$ cat src/rtl/pla_seq_eval.sv
// Programmable sum-of-products evaluator: loadable cube table scanned LANES cubes per
// cycle against one translated input vector, with valid/ready handshakes on both sides.
module pla_seq_eval #(
   parameter int N_IN       = 9,
   parameter int N_OUT      = 1,
   parameter int N_CUBES    = 64,
   parameter int LANES      = 4,
   parameter int EARLY_EXIT = 0
) (
   input  logic                       clk,
   input  logic                       rst_n,
   input  logic                       cfg_we,
   input  logic [$clog2(N_CUBES)-1:0] cfg_addr,
   input  logic [N_IN-1:0]            cfg_care,
   input  logic [N_IN-1:0]            cfg_val,
   input  logic [N_OUT-1:0]           cfg_out,
   input  logic                       shift_we,
   input  logic [N_IN-1:0]            shift_vec,
   input  logic                       in_valid,
   output logic                       in_ready,
   input  logic [N_IN-1:0]            in_x,
   output logic                       out_valid,
   input  logic                       out_ready,
   output logic [N_OUT-1:0]           out_y,
   output logic                       busy
);

   localparam int B  = N_CUBES / LANES;
   localparam int AW = $clog2(N_CUBES);
   localparam int BW = (B > 1) ? $clog2(B) : 1;

   typedef enum logic [1:0] {IDLE, SCAN, DONE} state_t;

   state_t            state_q, state_nxt;
   logic [BW-1:0]     beat_q;
   logic [N_OUT-1:0]  acc_q;
   logic [N_OUT-1:0]  acc_nxt;
   logic [N_OUT-1:0]  beat_hit;
   logic [N_IN-1:0]   xs_q;
   logic [N_IN-1:0]   shift_q;
   logic [N_IN-1:0]   care_q [N_CUBES];
   logic [N_IN-1:0]   val_q  [N_CUBES];
   logic [N_OUT-1:0]  out_q  [N_CUBES];
   logic [AW-1:0]     idx;
   logic              accept;
   logic              last_beat;
   logic              saturated;

   assign accept    = in_valid && (state_q == IDLE);
   assign last_beat = (beat_q == BW'(B - 1));
   assign acc_nxt   = acc_q | beat_hit;
   assign saturated = (EARLY_EXIT != 0) && (&acc_nxt);

   // Matches of the LANES cubes addressed by the current beat
   always_comb begin
      beat_hit = '0;
      idx      = '0;
      for (int l = 0; l < LANES; l++) begin
         idx = AW'(int'(beat_q) * LANES + l);
         if ((xs_q & care_q[idx]) == (val_q[idx] & care_q[idx]))
            beat_hit = beat_hit | out_q[idx];
      end
   end

   always_ff @(posedge clk or negedge rst_n) begin
      if (!rst_n) state_q <= IDLE;
      else        state_q <= state_nxt;
   end

   always_comb begin
      state_nxt = state_q;
      case (state_q)
         IDLE:    if (in_valid)                state_nxt = SCAN;
         SCAN:    if (last_beat || saturated)  state_nxt = DONE;
         DONE:    if (out_ready)               state_nxt = IDLE;
         default:                              state_nxt = IDLE;
      endcase
   end

   always_comb begin
      in_ready  = (state_q == IDLE);
      out_valid = (state_q == DONE);
      busy      = (state_q != IDLE);
   end

   always_ff @(posedge clk or negedge rst_n) begin
      if (!rst_n) begin
         beat_q <= '0;
         acc_q  <= '0;
      end else if (accept) begin
         beat_q <= '0;
         acc_q  <= '0;
      end else if (state_q == SCAN) begin
         acc_q <= acc_nxt;
         if (!last_beat) beat_q <= beat_q + BW'(1);
      end
   end

   // Translated vector is captured with the shift value in force before any same-cycle write
   always_ff @(posedge clk) begin
      if (accept) xs_q <= in_x ^ shift_q;
   end

   always_ff @(posedge clk or negedge rst_n) begin
      if (!rst_n) begin
         shift_q <= '0;
         for (int k = 0; k < N_CUBES; k++) begin
            care_q[k] <= '0;
            val_q[k]  <= '0;
            out_q[k]  <= '0;
         end
      end else if (!busy) begin
         if (shift_we) shift_q <= shift_vec;
         if (cfg_we) begin
            care_q[cfg_addr] <= cfg_care;
            val_q[cfg_addr]  <= cfg_val;
            out_q[cfg_addr]  <= cfg_out;
         end
      end
   end

   assign out_y = acc_q;

endmodule

$ cat config.mk
export PLATFORM = ihp-sg13g2
export DESIGN_NAME = pla_seq_eval
export DESIGN_NICKNAME = d
export VERILOG_FILES = /design/src/rtl/pla_seq_eval.sv
export SDC_FILE = /design/constraint.sdc
export NUM_CORES = 2
export LEC_CHECK = 0
export BUFFER_PORTS_ARGS = -buffer_cell sg13g2_buf_2
export CORE_ASPECT_RATIO = 0.8
export CORE_MARGIN = 20
export CORE_UTILIZATION = 55
export DETAILED_ROUTE_END_ITERATION = 7
export GPL_TIMING_DRIVEN = 0
export PLACE_DENSITY = 0.72
export SETUP_SLACK_MARGIN = 0.5
export SYNTH_ARGS = -nofsm -noshare
export SYNTH_HDL_FRONTEND = slang
export SYNTH_SLANG_ARGS = --single-unit
$ cat constraint.sdc
create_clock -name clk -period 2.4 [get_ports clk]
set_clock_uncertainty 0.05 [all_clocks]
set_input_delay 0.12 -clock clk [delete_from_list [all_inputs] [get_ports clk]]
set_output_delay 0.12 -clock clk [all_outputs]
set_load 0.02 [all_outputs]
==> impl_metrics.yaml <==
run_status:
  status: "complete, but fails checks"
  violations: "max-fanout violations, negative setup slack"
die:
  initial_core_util: 0.5589
  num_tap_cells: 0
  die_w_um: 534
  core_mm2: 0.1921
  ioPinCount: 53
  fp-row-count: 103
  die-area_mm2: 0.2324
  fp.dieH_um: 435.2
sta:
  slew_viol_final: 0
  hold_viol: 0
  setup_viol: 1
  timing.fmax_mhz: 356.2
  worst_slack_ns: -0.4074
  max_slew_margin: 0.6997
  rsz0062_at_grt: "true"
  drv_fanout: 1
  tns_ns: -0.4074
  fin_crit_sh: 1.170
  timing.final.crit_period_ns: 2.807
  tightest_slew_ns: 0.7530
synthesis:
  avgSynthCellArea_um2: 26.87
  seq_area_frac_synth: 0.5662
  yosys.area.top_type: "dfrbpq_1"
  synth-seq-cells: 1241
  synth_cell_types: 37
  synth_top_cells_by_area: "dfrbpq_1 (57%), mux2_1 (22%), mux4_1 (8.0%)"
  synth.most_common_cell: "mux2_1"
  synthXorXnorAreaFrac: 0.01501
  yosys_most_used_dff: "dfrbpq_1"
  ys_top_cells_by_count: "mux2_1 (1312), dfrbpq_1 (1241), mux4_1 (225), buf_1 (155), buf_4 (113)"
  netlist_area_mm2: 0.1074
  synth_top_area_share: 0.5662
  synth_cells: 3996
  synth_comb_area_leader: "multiplexers"
  synthSimpleGateAreaFrac: 0.03310
  synth_compound_area_frac: 0.02497
  synthMuxAreaShare: 0.3015
  yosysWarnings: 1
global_route:
  grt_max_degree: 17
  grt_pass1_vias: 41516
  grt_pass1_wl_mm: 460.7
  overflow: 0
  grt_usage: 0.1912
  antenna_found_initial: 1
route:
  drt_iter0_markers: 4408
  wl_per_cell_um: 71.10
  wl_mm: 361.3
  first_pass_iters: 5
  drtAntennaViolNets: 0
  num_vias: 42839
  drc: 0
  post_drt_via_cell_ratio: 8.431
setup_path:
  cp-end-kind: "register"
  rrSetupSlack_ns: -0.41
  path_max_fanout: 8
  slowest_stage: "nand4_1"
  worst-path-buf-inv: 7
  crit_arrival_ns: 3.05
  r2r_start: "beat_q[0]"
  path_depth: 15
  r2r-end: "out_y"
  max_stage_delay_ns: 0.38
  critPathRequiredTime_ns: 2.65
  path_delay_family: "buffers and inverters"
  worstRegToRegCells: 15
  critPathLaunchType: "register"
  critPathMostFrequentCell: "buf_2"
  crit_chain: "buf_8 -> buf_16 -> buf_16 -> nor2_2 -> buf_4 -> buf_2 -> buf_2 -> buf_2 -> a221oi_1 -> a22oi_1 -> xnor2_1 -> o21ai_1 -> nand4_1 -> and4_1 -> o21ai_1"
  worstSetupPathType: "register to register"
hold_path:
  whs_path_depth: 3
  hp-class: "input port to register"
  holdPathEnd: "care_q[57]"
  hold_path.startpoint: "cfg_care[3]"
final_layout:
  seq_area_mm2: 0.06080
  multiInputGateArea_mm2: 0.04045
  final_core_util: 0.6922
  fin_nets: 5125
  drive_gt1_frac: 0.1764
  nFillCells: 7234
  area_growth_pct: 23.84
power:
  leakage_nw: 5123
  finalPower_mw: 72.99
  power.density_mw_per_mm2: 548.9
  peakVddDrop_mv: 8.278
clocking:
  cts_root_buffer: "buf_16"
  htreeDepth: 5
  clock-sinks: 1241
  path_clk_slew_ns: 0.03
  clock_latency_ns: 0.43
  cts_buffers: 205
  clockBufferDepth: 4
  cts_tree: "built"
placed_design:
  place.port_buffers: 27
  globalplace.congestion: 0.5382
  pre_cts_slack_ns: -2.642
  hpwlAfterDp_mm: 273.1
job:
  drv_cap: 0
[worst max-delay path by stage]
| stage | from | end | slack, ns |
|---|---|---|---|
| after floorplan | beat_q[2] | out_y | 0.71 |
| after global placement | rst_n | val_q[399] | -13.55 |
| after detailed placement | beat_q[2] | out_y | -2.64 |
| after CTS | beat_q[0] | out_y | -0.25 |
| after global routing | beat_q[2] | out_y | -0.36 |
| final | beat_q[0] | out_y | -0.41 |
[power breakdown]
part / switching (mW) / internal [mW]
sequential: 0.735 / 30.5
combinational: 11.2 / 11.0
clock: 6.74 / 12.7
total: 18.7 / 54.3
[timing repair]
item / in CTS / in global routing
resized for setup: 774 / 289
setup buffers: 90 / 112
setup endpoints to repair: 1136 / 735
hold buffers: 30 / 1
hold endpoints to repair: 48 / 2
pin swaps: 21 / 33
[metrics by stage]
step | hold slack [ns] | cells | instance area [µm²]
CTS | 0.005981 | 4967 | 128300
finish | 0.1101 | 5081 | 133000
global route | 0.03418 | 5080 | 133000
detailed placement | 0.2461 | 4636 | 112100
floorplan | 0.1670 | 4004 | 107400
global placement | 0.2457 | 4031 | 107700
[per-layer routing]
metal | GRT usage | vias up | wire length [µm]
Metal5 | 0.01053 | - | 8825
Metal4 | 0.02562 | 306 | 29720
Metal3 | 0.3495 | 2732 | 177200
Metal2 | 0.3815 | 21823 | 145500
Metal1 | - | 17978 | -
[tightest hold or removal path, stage by stage]
cell and delay [ns]:
buf_1 0.14, buf_1 0.16, mux2_1 0.13
[area by class of cell]
class,instances,area share
tie cells,9,0.0004912
plain buffers,423,0.06315
repair buffers,865,0.1024
diodes,1,0.00004093
clock inverters,1,0.00004093
clock buffers,210,0.07163
flip-flops and latches,1241,0.4572
inverters,18,0.0008732
multi-input cells,2313,0.3042
[cell usage in the layout (no fill, tap or decap), types with 61 or more instances in the layout]
cell	n
a22oi_1	61
buf_1	650
buf_16	416
buf_2	79
buf_4	96
buf_8	226
dfrbpq_1	1237
mux2_1	1311
mux4_1	225
nand2_1	83
nand2b_1	78
o21ai_1	93
xor2_1	78
[state kept, by name (all words and copies together) (netlist names)]
| register | count |
|---|---|
| shift_q | 9 |
| care_q | 576 |
| xs_q | 9 |
| out_q | 64 |
| state_q | 2 |
| beat_q | 4 |
| val_q | 576 |
| out_y | 1 |
[cells by family (layout without fill, tap and decap cells)]
logic type | count (synthesis) | count (layout)
and+or+nand+nor | 416 | 416
DFF | 1241 | 1241
AOI/OAI and AO/OA | 249 | 249
buffers and inverters | 441 | 1517
other | 1 | 10
muxes | 1537 | 1537
xor gates and xnor gates | 111 | 111
(Power assumes the default switching activity.)
